$ cat src/rtl/score_keeper_pkg.sv
// Shared encodings for the score keeper: match states, latched point events,
// winner codes and the score digit width.
package score_keeper_pkg;
    localparam int SCORE_W = 4;

    typedef enum logic [1:0] {
        S_IDLE  = 2'd0,
        S_SERVE = 2'd1,
        S_PLAY  = 2'd2,
        S_OVER  = 2'd3
    } state_t;

    typedef enum logic [1:0] {
        PEND_NONE = 2'd0,
        PEND_P1   = 2'd1,
        PEND_P2   = 2'd2,
        PEND_TIE  = 2'd3
    } pend_t;

    localparam logic [1:0] WINNER_NONE = 2'd0;
    localparam logic [1:0] WINNER_P1   = 2'd1;
    localparam logic [1:0] WINNER_P2   = 2'd2;
endpackage

$ cat src/rtl/score_keeper.sv
// Match flow and per-player score digits; point events are latched during play
// and only applied on frame_start so a digit never changes mid-frame.
module score_keeper
    import score_keeper_pkg::*;
#(
    parameter int WIN_SCORE    = 9,
    parameter int SERVE_FRAMES = 60
) (
    input  logic               clk,
    input  logic               reset,
    input  logic               frame_start,
    input  logic               point_p1,
    input  logic               point_p2,
    input  logic               start_btn,
    output logic [SCORE_W-1:0] score_p1,
    output logic [SCORE_W-1:0] score_p2,
    output logic               serve_en,
    output logic               game_over,
    output logic [1:0]         winner
);
    localparam logic [SCORE_W-1:0] WIN_VAL    = SCORE_W'(WIN_SCORE);
    localparam logic [7:0]         SERVE_LAST = 8'(SERVE_FRAMES - 1);

    state_t             state;
    pend_t              pending;
    logic [7:0]         frame_cnt;
    logic               start_q;
    logic               start_rise;
    logic [SCORE_W-1:0] p1_next;
    logic [SCORE_W-1:0] p2_next;

    assign start_rise = start_btn & ~start_q;
    assign p1_next    = score_p1 + 1'b1;
    assign p2_next    = score_p2 + 1'b1;

    always_ff @(posedge clk) begin
        if (reset) begin
            state     <= S_IDLE;
            pending   <= PEND_NONE;
            frame_cnt <= '0;
            start_q   <= 1'b0;
            score_p1  <= '0;
            score_p2  <= '0;
            serve_en  <= 1'b0;
            game_over <= 1'b0;
            winner    <= WINNER_NONE;
        end else begin
            start_q <= start_btn;
            case (state)
                S_IDLE: begin
                    score_p1  <= '0;
                    score_p2  <= '0;
                    frame_cnt <= '0;
                    if (start_rise) state <= S_SERVE;
                end
                S_SERVE: begin
                    if (frame_start) begin
                        if (frame_cnt == SERVE_LAST) begin
                            state     <= S_PLAY;
                            frame_cnt <= '0;
                            serve_en  <= 1'b1;
                        end else begin
                            frame_cnt <= frame_cnt + 8'd1;
                        end
                    end
                end
                S_PLAY: begin
                    // Only a point latched on an earlier edge is applied here;
                    // a coincident pulse is captured and waits for the next frame.
                    if (frame_start && pending != PEND_NONE) begin
                        pending   <= PEND_NONE;
                        frame_cnt <= '0;
                        serve_en  <= 1'b0;
                        state     <= S_SERVE;
                        case (pending)
                            PEND_P1: begin
                                score_p1 <= p1_next;
                                if (p1_next == WIN_VAL) begin
                                    state     <= S_OVER;
                                    game_over <= 1'b1;
                                    winner    <= WINNER_P1;
                                end
                            end
                            PEND_P2: begin
                                score_p2 <= p2_next;
                                if (p2_next == WIN_VAL) begin
                                    state     <= S_OVER;
                                    game_over <= 1'b1;
                                    winner    <= WINNER_P2;
                                end
                            end
                            default: ;
                        endcase
                    end else if (pending == PEND_NONE) begin
                        if (point_p1 && point_p2) pending <= PEND_TIE;
                        else if (point_p1)        pending <= PEND_P1;
                        else if (point_p2)        pending <= PEND_P2;
                    end
                end
                S_OVER: begin
                    if (start_rise) begin
                        score_p1  <= '0;
                        score_p2  <= '0;
                        winner    <= WINNER_NONE;
                        game_over <= 1'b0;
                        frame_cnt <= '0;
                        state     <= S_SERVE;
                    end
                end
                default: state <= S_IDLE;
            endcase
        end
    end
endmodule

$ cat config.mk
export PLATFORM = asap7
export DESIGN_NAME = score_keeper
export DESIGN_NICKNAME = d
export VERILOG_FILES = /design/src/rtl/score_keeper_pkg.sv /design/src/rtl/score_keeper.sv
export SDC_FILE = /design/constraint.sdc
export NUM_CORES = 1
export LEC_CHECK = 0
export BUFFER_PORTS_ARGS = -buffer_cell BUFx2_ASAP7_75t_R
export CORE_MARGIN = 1
export CORE_UTILIZATION = 27
export CORNER = WC
export DETAILED_ROUTE_END_ITERATION = 8
export MAX_ROUTING_LAYER = M5
export PLACE_DENSITY = 0.53
export REMOVE_ABC_BUFFERS = 1
export SYNTH_ARGS = -nofsm -noshare
export SYNTH_HDL_FRONTEND = slang
export SYNTH_SLANG_ARGS = --single-unit
$ cat constraint.sdc
# times in ps, capacitances in fF
create_clock -name clk -period 390 [get_ports clk]
set_input_delay 39 -clock clk [delete_from_list [all_inputs] [get_ports clk]]
set_output_delay 39 -clock clk [all_outputs]
set_load 5 [all_outputs]
=== Yosys cells after proc, flatten, opt, wreduce, memory -nomap -nowiden ===
Index checks and enable logic that the tools add are counted.

* Flip-flop bits (word level): 25
* Input port bits: 6
* Logic and storage cells: 91
* Output and inout port bits: 12

* Add/subtract/negate cells: 3
* Eq/ne operators: 18
* Reductions and logical operators: 18
* Bitwise logic cells: 2
* Mux-type cells: 41

{| class="wikitable"
|+ Operator list
! kind !! count
|-
| 2-to-1 mux 8 bit || 4
|-
| case mux 8 bit (4 select lines) || 1
|-
| 2-to-1 mux 2 bit || 15
|-
| case mux 4 bit (3 select lines) || 2
|-
| 2-to-1 mux 4 bit || 5
|-
| AND reduction 4 bit || 4
|-
| case mux 2 bit (2 select lines) || 3
|-
| adder 4 x 1 -> 4 bit (second input constant) || 2
|-
| adder 8 x 1 -> 8 bit (second input constant) || 1
|-
| equality test 4 bit (second input constant) || 2
|-
| equality test 8 x 6 -> 1 bit (second input constant) || 1
|-
| != test 2 bit (second input constant) || 4
|-
| nonzero test 2 bit || 4
|-
| 2-to-1 mux 1 bit || 7
|-
| equality test 2 bit (second input constant) || 3
|-
| != test 2 x 1 -> 1 bit (second input constant) || 3
|-
| != test 3 bit (second input constant) || 2
|-
| case mux 1 bit (2 select lines) || 3
|-
| case mux 2 bit (3 select lines) || 1
|-
| AND reduction 3 bit || 2
|-
| AND reduction 6 bit || 1
|-
| equality test 2 x 1 -> 1 bit (second input constant) || 2
|-
| zero test 2 bit || 2
|-
| nonzero test 4 bit || 1
|-
| 6 further kinds || 7
|}

=== Logic depth before layout (Yosys ltp) ===
Gate-level depths: netlist (run 1).

* Depth in word-level cells: 6
* Depth in mapped cells: 8
* Gate-level depth less buffers: 5

=== Worst setup path after synthesis (run 1) ===
OpenSTA, ideal clock, no wires.

* Path kind: reg-to-reg
* From: register pending[1]
* To: register frame_cnt[3]
* Required time: 361.9 ps
* Library setup time: 28.1 ps
* Buffers on the path: 1
* Path slack: 16.3 ps
* Arrival: 345.6 ps
* Stages on the path, launching flop included: 7
* Period minus slack after synthesis: 373.7 ps
* Cells stage by stage: DFFHQNx1 NAND2x2 AO211x2 BUFx6f AND4x2 XNOR2x1 AND2x2

* Word-level cells in the longest chain between the ends: 4

{| class="wikitable"
|+ RTL lines
! item !! RTL line !! source
|-
| start, declared || score_keeper.sv:25 || <nowiki>pend_t pending;</nowiki>
|-
| start signal, assigned || score_keeper.sv:39 || <nowiki>pending <= PEND_NONE;</nowiki>
|-
| start signal, assigned || score_keeper.sv:71 || <nowiki>pending <= PEND_NONE;</nowiki>
|-
| start signal, assigned || score_keeper.sv:95 || <nowiki>if (point_p1 && point_p2) pending <= PEND_TIE;</nowiki>
|-
| nonzero test 2 bit || score_keeper.sv:70 || <nowiki>if (frame_start && pending != PEND_NONE) begin</nowiki>
|-
| logical AND 1 bit || score_keeper.sv:70 ||
|-
| != test 2 bit (no line) || n/a ||
|-
| AND reduction 3 bit (no line) || n/a ||
|-
| end signal, assigned || score_keeper.sv:63 || <nowiki>frame_cnt <= frame_cnt + 8'd1;</nowiki>
|-
| end, declared || score_keeper.sv:26 || <nowiki>logic [7:0] frame_cnt;</nowiki>
|}

No other way between the ends.
A chain may end at the register's enable or synchronous reset.

=== Worst setup path after layout (run 1) ===
* From: register state[1]
* To: register frame_cnt[6]

* Word-level cells in the longest chain between the ends: 3
* Elaborated cells between the ends (all ways): 9
* Those cells by class: eq/ne (6); mux (1); reduce/logical (2)

{| class="wikitable"
|+ RTL lines
! item !! RTL line !! source
|-
| start, declared || score_keeper.sv:24 || <nowiki>state_t state;</nowiki>
|-
| start signal, assigned || score_keeper.sv:38 || <nowiki>state <= S_IDLE;</nowiki>
|-
| start signal, assigned || score_keeper.sv:54 || <nowiki>if (start_rise) state <= S_SERVE;</nowiki>
|-
| start signal, assigned || score_keeper.sv:59 || <nowiki>state <= S_PLAY;</nowiki>
|-
| equality test 2 x 1 -> 1 bit or equality test 2 bit (tied branches) || score_keeper.sv:49 || <nowiki>case (state)</nowiki>
|-
| != test 2 bit (no line) || n/a ||
|-
| AND reduction 3 bit (no line) || n/a ||
|}

Several ways; a longest one is shown, not always the timed one.

==> reports/metrics.yaml, run 1 <==
clkPwrFrac_pct: 27.5
clkLatencyLatePin_ps: 76
grt_max_degree: 14
power.density_mw_per_mm2: 3720
cts_tree: "built"
switchingPower_uw: 25.8
r2r-end: "frame_cnt[6]"
ys_warn_count: 1
seq_area_frac_synth_pct: 32.0
numPortBuffers: 17
seq_power_share_pct: 61.2
drtPass1Iterations: 3
clk_pin_slew_worst_paths_ps: 71
vdd_ir_drop_max_mv: 0.966
fin_area_um2: 26.6
diodes: 0
fin_ws_ps: 14.6
crit-reg2reg-launch: "state[1]"
reg2reg_slack_ps: 15
via_count: 1584
final_nets: 216
slew_viol_final: 0
run_status: "completed"
htreeDepth: 1
drive_gt1_share_pct: 38.8
track_usage_pct: 5.42
slew_headroom_pct: 75.2
wl_per_cell_um: 1.49
post-place-ws_ps: 2.95
synthXorXnorAreaFrac_pct: 2.94
async_reset_ff_share_pct: 0
cp_max_fo: 6
clock_path_buffers: 2
syn2layout_area_growth_pct: 16.8
synthFlopType: "DFFHQNx1"
critPathLaunchType: "flip-flop"
swShare_pct: 26.1
die_h_um: 11.2
cap_viol_max_count: 0
hold_violations: 0
syn_area_per_cell_um2: 0.129
synth_fa_ha_area_share_pct: 0
cp-endpoint: "frame_cnt[6]"
critPathKind: "flip-flop to flip-flop"
pwr-share-comb_pct: 11.2
fp.dieW_um: 11.2
gp_congestion: 0.543
synth_compound_area_share_pct: 23.5
route.detailed.drc: 0
final.setup.tns_ps: 0
postSynthCellCount: 177
finalPower_uw: 99.1
finalWirelength_um: 409
endpoint_kind: "flip-flop"
drt-initial-drc-count: 17
finalSetupViolCount: 0
cts_resized: 0
skew_ps: 6.94
p_leak_nw: 355
worstHoldPathType: "input port to flip-flop"
clkSinkCount: 25
fin_crit_ps: 375
dp_hpwl_um: 305
ys_types: 43
place_area_um2: 25.4
grt_first_pass_wirelength_um: 677
overflow: 0
synth-seq-cells: 25
crit_arrival_ps: 434
start_util_pct: 28.0
synth_simple_gate_area_share_pct: 29.9
cp-startpoint: "state[1]"
syn-cell-area_um2: 22.8
vias_per_cell: 5.76
cts_root_buf: "BUFx2"
ff2ff_path_depth: 6
worst_pin_slew_ps: 79.5
post-route-period-util_pct: 96.3
worst_ep_required_time_ps: 448
fmax_mhz: 2660
cts_buffers: 3
grt_pass1_vias: 1525
drtAntennaViolNets: 0
rows: 33
rsz0062_at_grt: "false"
power.internal_uw: 72.9
core_area_um2: 81.3
die-area_um2: 125
synth_comb_area_leader: "simple AND/OR/NAND/NOR gates"
pin_count: 18
-- placed cells by master (no fill, tap or decap), types with 3 or more instances in the layout --
| cell | instances |
|---|---|
| OR4x1 | 3 |
| NOR2x1 | 7 |
| OAI21x1 | 6 |
| AND2x2 | 12 |
| OR5x1 | 3 |
| OR3x1 | 5 |
| INVx1 | 23 |
| AND3x1 | 10 |
| OR2x2 | 3 |
| NAND2x1 | 9 |
| DFFHQNx1 | 25 |
| AND4x2 | 4 |
| AO21x1 | 15 |
| OA211x2 | 5 |
| AO211x2 | 3 |
| BUFx2 | 38 |
| AOI21x1 | 8 |
-- worst max-delay path: stages, from the launching register on --
cell and delay [ps]:
DFFHQNx1 112, BUFx6f 41, INVx3 18, OA31x2 56
AND3x4 56, AO21x1 32, AND3x2 40
-- sequential cells by signal, summed over array words and instances, names as in the netlist --
register / flops
frame_cnt: 8
game_over: 1
pending: 2
score_p1: 4
score_p2: 4
serve_en: 1
start_q: 1
state: 2
winner: 2
-- worst min-delay path by stage --
stage	start	endpoint	slack [ps]	depth (start not counted)
3_3_place_gp	score_p2[3]	score_p2[3]	83	1
2_1_floorplan	reset	pending[0]	30	1
4_1_cts	point_p1	pending[0]	2	4
6_report	point_p2	pending[1]	3	4
5_1_grt	point_p2	pending[1]	0.7	4
3_5_place_dp	score_p2[3]	score_p2[3]	81	1
-- cells in the mapped netlist, types with 4 or more instances --
cell type	count	share of area (%)
BUFx6f	4	2.6
OR3x1	5	1.9
INVx1	23	4.4
NAND2x1	9	3.5
AND2x2	12	4.6
NOR2x1	7	2.7
OA211x2	5	2.6
DFFHQNx1	25	32
OAI21x1	6	3.1
AO21x1	15	5.8
AND3x1	10	3.8
AOI21x1	8	4.1
AND4x2	4	2.0
-- final cells by class --
class,instances,area [um^2]
Fill cell,406,54.7
Multi-Input combinational cell,118,13.1
Sequential cell,25,7.29
Timing Repair Buffer,37,2.86
Tap cell,66,1.92
Inverter,25,1.20
Clock buffer,4,0.292
-- cell families after synthesis --
group	count (synthesis)
compound gates	45
simple gates	68
xor+xnor	4
buf+inv	35
flops	25
-- power by group through the flow --
stage	combinational [mW]	sequential [mW]	clock, mW
final	0.0111	0.0607	0.0273
after global routing	0.0117	0.0607	0.0296
after floorplan	0.00627	0.0635	0
after detailed placement	0.00983	0.0633	0
after global placement	0.00991	0.0633	0
after CTS	0.0103	0.0609	0.0276
-- through the flow --
step | hold slack, ps | util, % | std cells
2_1_floorplan | 30.3 | - | 167
3_3_place_gp | 83.0 | 31.2 | 262
3_5_place_dp | 80.8 | 31.2 | 262
4_1_cts | 1.87 | 32.0 | 271
5_1_grt | 0.706 | 32.7 | 275
6_report | 2.97 | 32.7 | 275
-- per-layer routing --
layer  GRT usage (%)  routed length [um]  vias up  part of all wire [%]
M1                 -                   -      670                     -
M2              10.7                 194      851                    47
M3              7.46                 184       51                    45
M4              1.01                  19       12                   4.6
M5              1.21                  11        0                   2.7
M6                 -                   0        0                     0
M7                 -                   0        -                     0
-- timing repair --
| action | in CTS | in global routing |
|---|---|---|
| pin swaps | 1 | 2 |
| hold buffers | 2 | 1 |
| cloned | 0 | 1 |
| hold endpoints to repair | 2 | 1 |
| setup buffers | 3 | 2 |
| setup endpoints to repair | 3 | 9 |
No activity file was read; power rests on OpenSTA's default activity.
==> inputs of run 2 (changes only) <==
Settings changed: ABC_AREA from default to 1, HOLD_SLACK_MARGIN from default to 15.0.
==> run 2 against run 1 <==
Against the previous run: the run now ends with negative setup slack unresolved; cell area up 9.0%; global-route usage fell by 0.11 points; critical path depth grew 2; utilization rose by 1.5 points; synthesized cell count grew 12%; clock skew rose by 0.76 ps; worst hold slack better by 20 ps; routed wire length down 2.9%; fmax decreased by 3.9%; non-clock buffer count rose by 8; combinational power increased to 16 times the previous value; setup slack worse by 15 ps.
==> reports/metrics.yaml, run 2 <==
clkLatencyLatePin_ps: 76  # about the same
worst_pin_slew_ps: 97.1  # +17.5 ps
syn-cell-area_um2: 23.2  # +1.8%
cp-startpoint: "state[0]"
regArea_um2: 7.29  # unchanged
drtPass1Iterations: 2  # -1
crit_buf_inv: 3  # +1
run_status: "finished, violations left"
grt_first_pass_wirelength_um: 669  # -1.2%
power.internal_uw: 157  # +110%
critPathLaunchType: "flip-flop"
route.detailed.drc: 0  # unchanged
rows: 34  # +3.0%
final_common_cell: "BUFx2"
layout_common_cells: "BUFx2, INVx1, AOI21x1"
endpoint_kind: "flip-flop"
final_nets: 252  # +17%
synth.top_cell.area_share_pct: 31.4  # -0.56 points
syn2layout_area_growth_pct: 25.0
largest_reg_flops: 8  # unchanged
diodes: 0  # unchanged
seq_area_frac_synth_pct: 31.4  # -0.56 points
synth_most_common_cell: "INVx1"
largest_register: "frame_cnt"
grt_pass1_vias: 1511  # -0.92%
clkPwrFrac_pct: 9.5  # -18 points
overflow: 0  # unchanged
core_area_um2: 84.8  # +4.2%
violations: "negative setup slack"
multi_input_area_um2: 14.3  # +9.8%
crit_path_max_incr_delay_ps: 112  # about the same
finalWirelength_um: 397  # -2.9%
synthFlopType: "DFFHQNx1"
pin_count: 18  # unchanged
grt_max_degree: 14  # unchanged
synth-seq-cells: 25  # unchanged
cts_buffers: 3  # unchanged
async_reset_ff_share_pct: 0  # unchanged
fin_util_pct: 34.2  # +1.5 points
reg_top3: "frame_cnt: 8 flops, score_p1: 4 flops, score_p2: 4 flops"
crit_arrival_ps: 445  # +11 ps
vdd_ir_drop_max_mv: 2.05  # +110%
fp.dieW_um: 11.3  # +0.73%
finalSetupViolCount: 3  # +3
hold_violations: 0  # unchanged
rsz0062_at_grt: "true"
slew_headroom_pct: 69.7  # -5.5 points
synth_top_area_cell: "DFFHQNx1"
die_h_um: 11.3  # +0.73%
ff2ff_path_depth: 8  # +2
cts_tree: "built"
crit_path_frequent_cell: "NOR2x2"
switchingPower_uw: 126  # +390%
fin_crit_ps: 391  # +15.3 ps
post-route-period-util_pct: 100  # +3.9 points
ys_types: 22  # -49%
track_usage_pct: 5.31  # -0.11 points
synth_common_cells: "INVx1, AOI21x1, NAND2x1, DFFHQNx1, NOR2x1"
cts_root_buf: "BUFx2"
numPortBuffers: 17  # unchanged
slew_viol_final: 0  # unchanged
worstHoldPathType: "input port to flip-flop"
htreeDepth: 1  # unchanged
dp_hpwl_um: 321  # +5.2%
pwr-share-comb_pct: 61.3  # +50 points
crit-reg2reg-launch: "state[0]"
ys_warn_count: 1  # unchanged
crit_chain: "INVx3, NOR2x2, INVx6, OAI21x1, NOR2x2, BUFx6f, AO21x1, AOI21x1"
cap_viol_max_count: 0  # unchanged
drive_gt1_share_pct: 33.5  # -5.3 points
cp.depth: 8  # +2
fmax_mhz: 2560  # -3.9%
drt-initial-drc-count: 41  # +24
swShare_pct: 44.6  # +19 points
critPathKind: "flip-flop to flip-flop"
skew_ps: 7.70  # +0.765 ps
reg2reg_slack_ps: -0.7  # -15 ps
syn_area_per_cell_um2: 0.117  # -9.0%
post-place-ws_ps: -0.362  # -3.32 ps
fin_ws_ps: -0.711  # -15.3 ps
drtAntennaViolNets: 0  # unchanged
cp-endpoint: "score_p2[3]"
r2r-end: "score_p2[3]"
worst_ep_required_time_ps: 444  # -4 ps
slowest_stage: "DFFHQNx1"
seq_power_share_pct: 29.2  # -32 points
clkSinkCount: 25  # unchanged
cp_max_fo: 6  # unchanged
nFillCells: 446  # +9.9%
power.density_mw_per_mm2: 9750  # +160%
clk_pin_slew_worst_paths_ps: 70  # about the same
via_count: 1623  # +2.5%
gp_congestion: 0.554  # +2.1%
wl_per_cell_um: 1.27  # -15%
vias_per_cell: 5.19  # -10%
clock_path_buffers: 2  # unchanged
die-area_um2: 127  # +1.5%
synth_area_leaders: "DFFHQNx1, AOI21x1, NAND2x1, NOR2x1, AND2x2"
p_leak_nw: 360  # +1.2%
start_util_pct: 27.4  # -0.66 points
postSynthCellCount: 198  # +12%
cp_top_family: "flip-flops"
[run 2: cell types whose count changed in the layout (fill, tap and decap cells not counted), moves of 4 or more]
cell	delta
BUFx2	+5
AOI21x1	+18
NAND2x1	+16
OA211x2	-4
NOR2x2	+5
NOR2x1	+12
AND3x1	-8
AND2x2	+4
AND4x2	-4
INVx1	+7
[run 2: cell families (layout without fill, tap and decap cells)]
| group | Yosys count | count (layout) | share of synthesized area (%) |
|---|---|---|---|
| AND/OR/NAND/NOR | 81 | 81 | 33.6 |
| XOR/XNOR | 1 | 1 | 0.691 |
| AO/OA/AOI/OAI | 56 | 56 | 27.0 |
| flip-flops | 25 | 25 | 31.4 |
| buffers and inverters | 35 | 82 | 7.29 |
[run 2: final cells by class]
cell class	count	share of cell area (%)
flip-flops and latches	25	25.1
multi-input cells	138	49.4
repair buffers	45	12.2
well taps	68	6.83
clock buffers	4	1.01
inverters	33	5.38
[run 2: worst min path at each step]
stage / cells past startpoint / slack [ps] / end / startpoint
after floorplan: 1 / 30 / frame_cnt[4] / reset
after global placement: 1 / 79 / frame_cnt[5] / frame_cnt[5]
after detailed placement: 2 / 79 / start_q / start_btn
after CTS: 3 / 22 / score_p2[0] / reset
after global routing: 3 / 23 / score_p2[2] / reset
final: 3 / 23 / score_p2[0] / reset
[run 2: tightest hold or removal path, delay by kind of cell]
family | cells | cell delay, ps
AO/OA/AOI/OAI | 1 | 22
buffers and inverters | 2 | 68
[run 2: through the flow]
step                      hold slack (ps)  TNS, ps  std cells  instance area [um^2]  total power, mW
final                                22.5    -1.51        313                  29.0            0.283
after detailed placement             79.4   -0.362        299                  27.7            0.243
after CTS                            21.7  -0.0860        311                  28.6            0.274
after global routing                 23.3     -158        313                  29.0            0.295
after floorplan                      30.3     -192        196                  23.1            0.201
after global placement               79.0        0        299                  27.7            0.243
[run 2: power by group through the flow]
stage / registers, mW / logic [mW] / clock network, mW
floorplan: 0.0855 / 0.116 / 0
global placement: 0.0852 / 0.158 / 0
detailed placement: 0.0854 / 0.158 / 0
CTS: 0.0826 / 0.164 / 0.0276
global route: 0.0833 / 0.184 / 0.0286
finish: 0.0826 / 0.174 / 0.0268
[run 2: timing repair]
item / 4_1_cts / 5_1_grt
endpoints found under the setup margin: 6 / 20
hold buffers: 6 / 0
pin swaps: 2 / 6
endpoints found under the hold margin: 9 / 0
resized for setup: 2 / 5
setup buffers: 2 / 2
[run 2: layer usage]
metal | routed length (um) | global-route usage [%]
M2 | 189 | 10.3
M3 | 174 | 7.32
M4 | 21 | 0.807
M5 | 12 | 1.54
M6 | 0 | -
M7 | 0 | -
==> inputs of run 3 (changes only) <==
Settings changed: CORE_ASPECT_RATIO from default to 0.9.
==> run 3 against run 2 <==
Against the previous run: the flow still finishes with violations (negative setup slack); fmax fell by 0.27%; setup slack got worse by 1.1 ps; clock power about the same; sequential power about the same; first-iteration DRC count fell by 22%; sequential share of layout area rose by 0.48 points; die area about the same; combinational power decreased by 5%; worst hold slack improved by 0.12 ps; routed wire length increased by 5.5%; global-route usage is 0.23 points higher; cell count is 1.9% lower; critical endpoint unchanged.
==> reports/metrics.yaml, run 3 (synthesis gave the netlist of run 2 again) <==
p_leak_nw: 350  # -2.7%
htreeDepth: 1  # unchanged
drtPass1Iterations: 2  # unchanged
largest_register: "frame_cnt"
final_common_cell: "BUFx2"
cp-endpoint: "score_p2[3]"
pin_count: 18  # unchanged
drtAntennaViolNets: 0  # unchanged
die_h_um: 10.8  # -4.2%
numPortBuffers: 17  # unchanged
crit-reg2reg-launch: "state[0]"
dp_hpwl_um: 326  # +1.4%
vdd_ir_drop_max_mv: 2.91  # +42%
crit_buf_inv: 3  # unchanged
crit_path_frequent_cell: "NOR2x2"
vias_per_cell: 5.48  # +5.7%
run_status: "finished, violations left"
reg2reg_slack_ps: -2  # about the same
violations: "negative setup slack"
cp_max_fo: 6  # unchanged
finalPower_uw: 275  # -2.8%
grt_pass1_vias: 1586  # +5.0%
cts_buffers: 3  # unchanged
fin_area_um2: 28.5  # -1.9%
slew_headroom_pct: 69.4  # -0.32 points
finalWirelength_um: 419  # +5.5%
ff2ff_path_depth: 8  # unchanged
cts_root_buf: "BUFx2"
cts_tree: "built"
final_nets: 250  # -0.79%
swShare_pct: 45.3  # +0.71 points
worstHoldPathType: "input port to flip-flop"
core_area_um2: 84.0  # -0.93%
rsz0062_at_grt: "true"
skew_ps: 7.10  # -0.601 ps
layout_common_cells: "BUFx2, INVx1, NAND2x1, AOI21x1, DFFHQNx1"
crit_arrival_ps: 447  # +3 ps
finalSetupViolCount: 5  # +2
place_area_um2: 27.5  # -0.53%
seq_power_share_pct: 30.1  # +0.9 points
clock_path_buffers: 2  # unchanged
die-area_um2: 127  # about the same
slowest_stage: "DFFHQNx1"
r2r-end: "score_p2[3]"
pwr-share-comb_pct: 60.3  # -1.0 points
cp_top_family: "flip-flops"
gp_congestion: 0.564  # +1.8%
switchingPower_uw: 125  # -1.3%
critPathKind: "flip-flop to flip-flop"
crit_chain: "INVx3, NOR2x2, INVx6, OAI21x1, NOR2x2, BUFx3, AO21x1, AOI21x1"
fp.dieW_um: 11.8  # +4.5%
power.density_mw_per_mm2: 9660  # -0.97%
cp.depth: 8  # unchanged
endpoint_kind: "flip-flop"
rows: 32  # -5.9%
hold_violations: 0  # unchanged
post-place-ws_ps: 4.76  # +5.12 ps
fin_util_pct: 33.9  # -0.32 points
drive_gt1_share_pct: 31.7  # -1.8 points
overflow: 0  # unchanged
slew_viol_final: 0  # unchanged
start_util_pct: 27.6  # +0.26 points
critPathLaunchType: "flip-flop"
syn2layout_area_growth_pct: 22.7
route.detailed.drc: 0  # unchanged
drt-initial-drc-count: 32  # -22%
clk_pin_slew_worst_paths_ps: 68  # -2 ps
worst_pin_slew_ps: 98.1  # +1.03 ps
clkPwrFrac_pct: 9.7  # +0.2 points
clkLatencyLatePin_ps: 76  # about the same
diodes: 0  # unchanged
largest_reg_flops: 8  # unchanged
clkSinkCount: 25  # unchanged
track_usage_pct: 5.54  # +0.23 points
grt_max_degree: 14  # unchanged
worst_ep_required_time_ps: 446  # about the same
fin_ws_ps: -1.78  # -1.07 ps
min_path_cells: 3  # unchanged
crit_path_max_incr_delay_ps: 111  # about the same
via_count: 1683  # +3.7%
power.internal_uw: 150  # -4.1%
cp-startpoint: "state[0]"
cap_viol_max_count: 0  # unchanged
fin_crit_ps: 392  # +1.07 ps
grt_first_pass_wirelength_um: 698  # +4.3%
reg_top3: "frame_cnt: 8 flops, score_p1: 4 flops, score_p2: 4 flops"
fmax_mhz: 2550  # -0.27%
post-route-period-util_pct: 100  # +0.27 points
wl_per_cell_um: 1.36  # +7.6%
## run 3: changes by cell type in the layout (fill, tap and decap cells not counted), sizes merged
cell | previous run | this run
BUF | 49 | 47
## run 3: power by group through the flow
stage / Sequential [mW] / Clock [mW] / Combinational, mW
global placement: 0.0854 / 0 / 0.159
detailed placement: 0.0854 / 0 / 0.158
finish: 0.0827 / 0.0266 / 0.166
floorplan: 0.0855 / 0 / 0.116
CTS: 0.0828 / 0.0272 / 0.164
global route: 0.0833 / 0.0291 / 0.174
## run 3: worst min path at each step
stage                       from            to  slack [ps]
finish                     reset   score_p2[3]          23
floorplan                  reset  frame_cnt[4]          30
detailed placement     start_btn       start_q          80
global placement    frame_cnt[5]  frame_cnt[5]          79
global route               reset   score_p2[3]          22
CTS                        reset   score_p2[3]          23
## run 3: stage by stage
step	hold WS (ps)	TNS, ps	std cells
final	22.7	-3.26	307
after global routing	22.4	-136	307
after CTS	22.8	-0.247	307
after detailed placement	79.7	0	295
after global placement	79.0	0	295
after floorplan	30.3	-192	196
## run 3: area by class of cell
type                            instances  area [um^2]
Fill cell                             436         55.5
Timing Repair Buffer                   43         3.25
Tap cell                               64         1.87
Inverter                               33         1.55
Multi-Input combinational cell        138         14.2
Sequential cell                        25         7.29
Clock buffer                            4        0.292
## run 3: layer usage
layer  wire (um)  track usage [%]  vias up
M7             0                -        -
M6             0                -        0
M5            15             1.90        0
M4            20            0.828       13
M3           176             7.46       53
M2           206             10.7      893
M1             -                -      724
## run 3: what timing repair did
action | 4_1_cts | 5_1_grt
setup buffers | 2 | 0
hold endpoints to repair | 9 | 0
gates resized for setup | 0 | 1
hold buffers | 6 | 0
setup endpoints to repair | 3 | 15
pin swaps | 1 | 6
## run 3: tightest hold or removal path, cell delays in order
cell and delay (ps):
BUFx2 19, BUFx2 51, AOI21x1 22
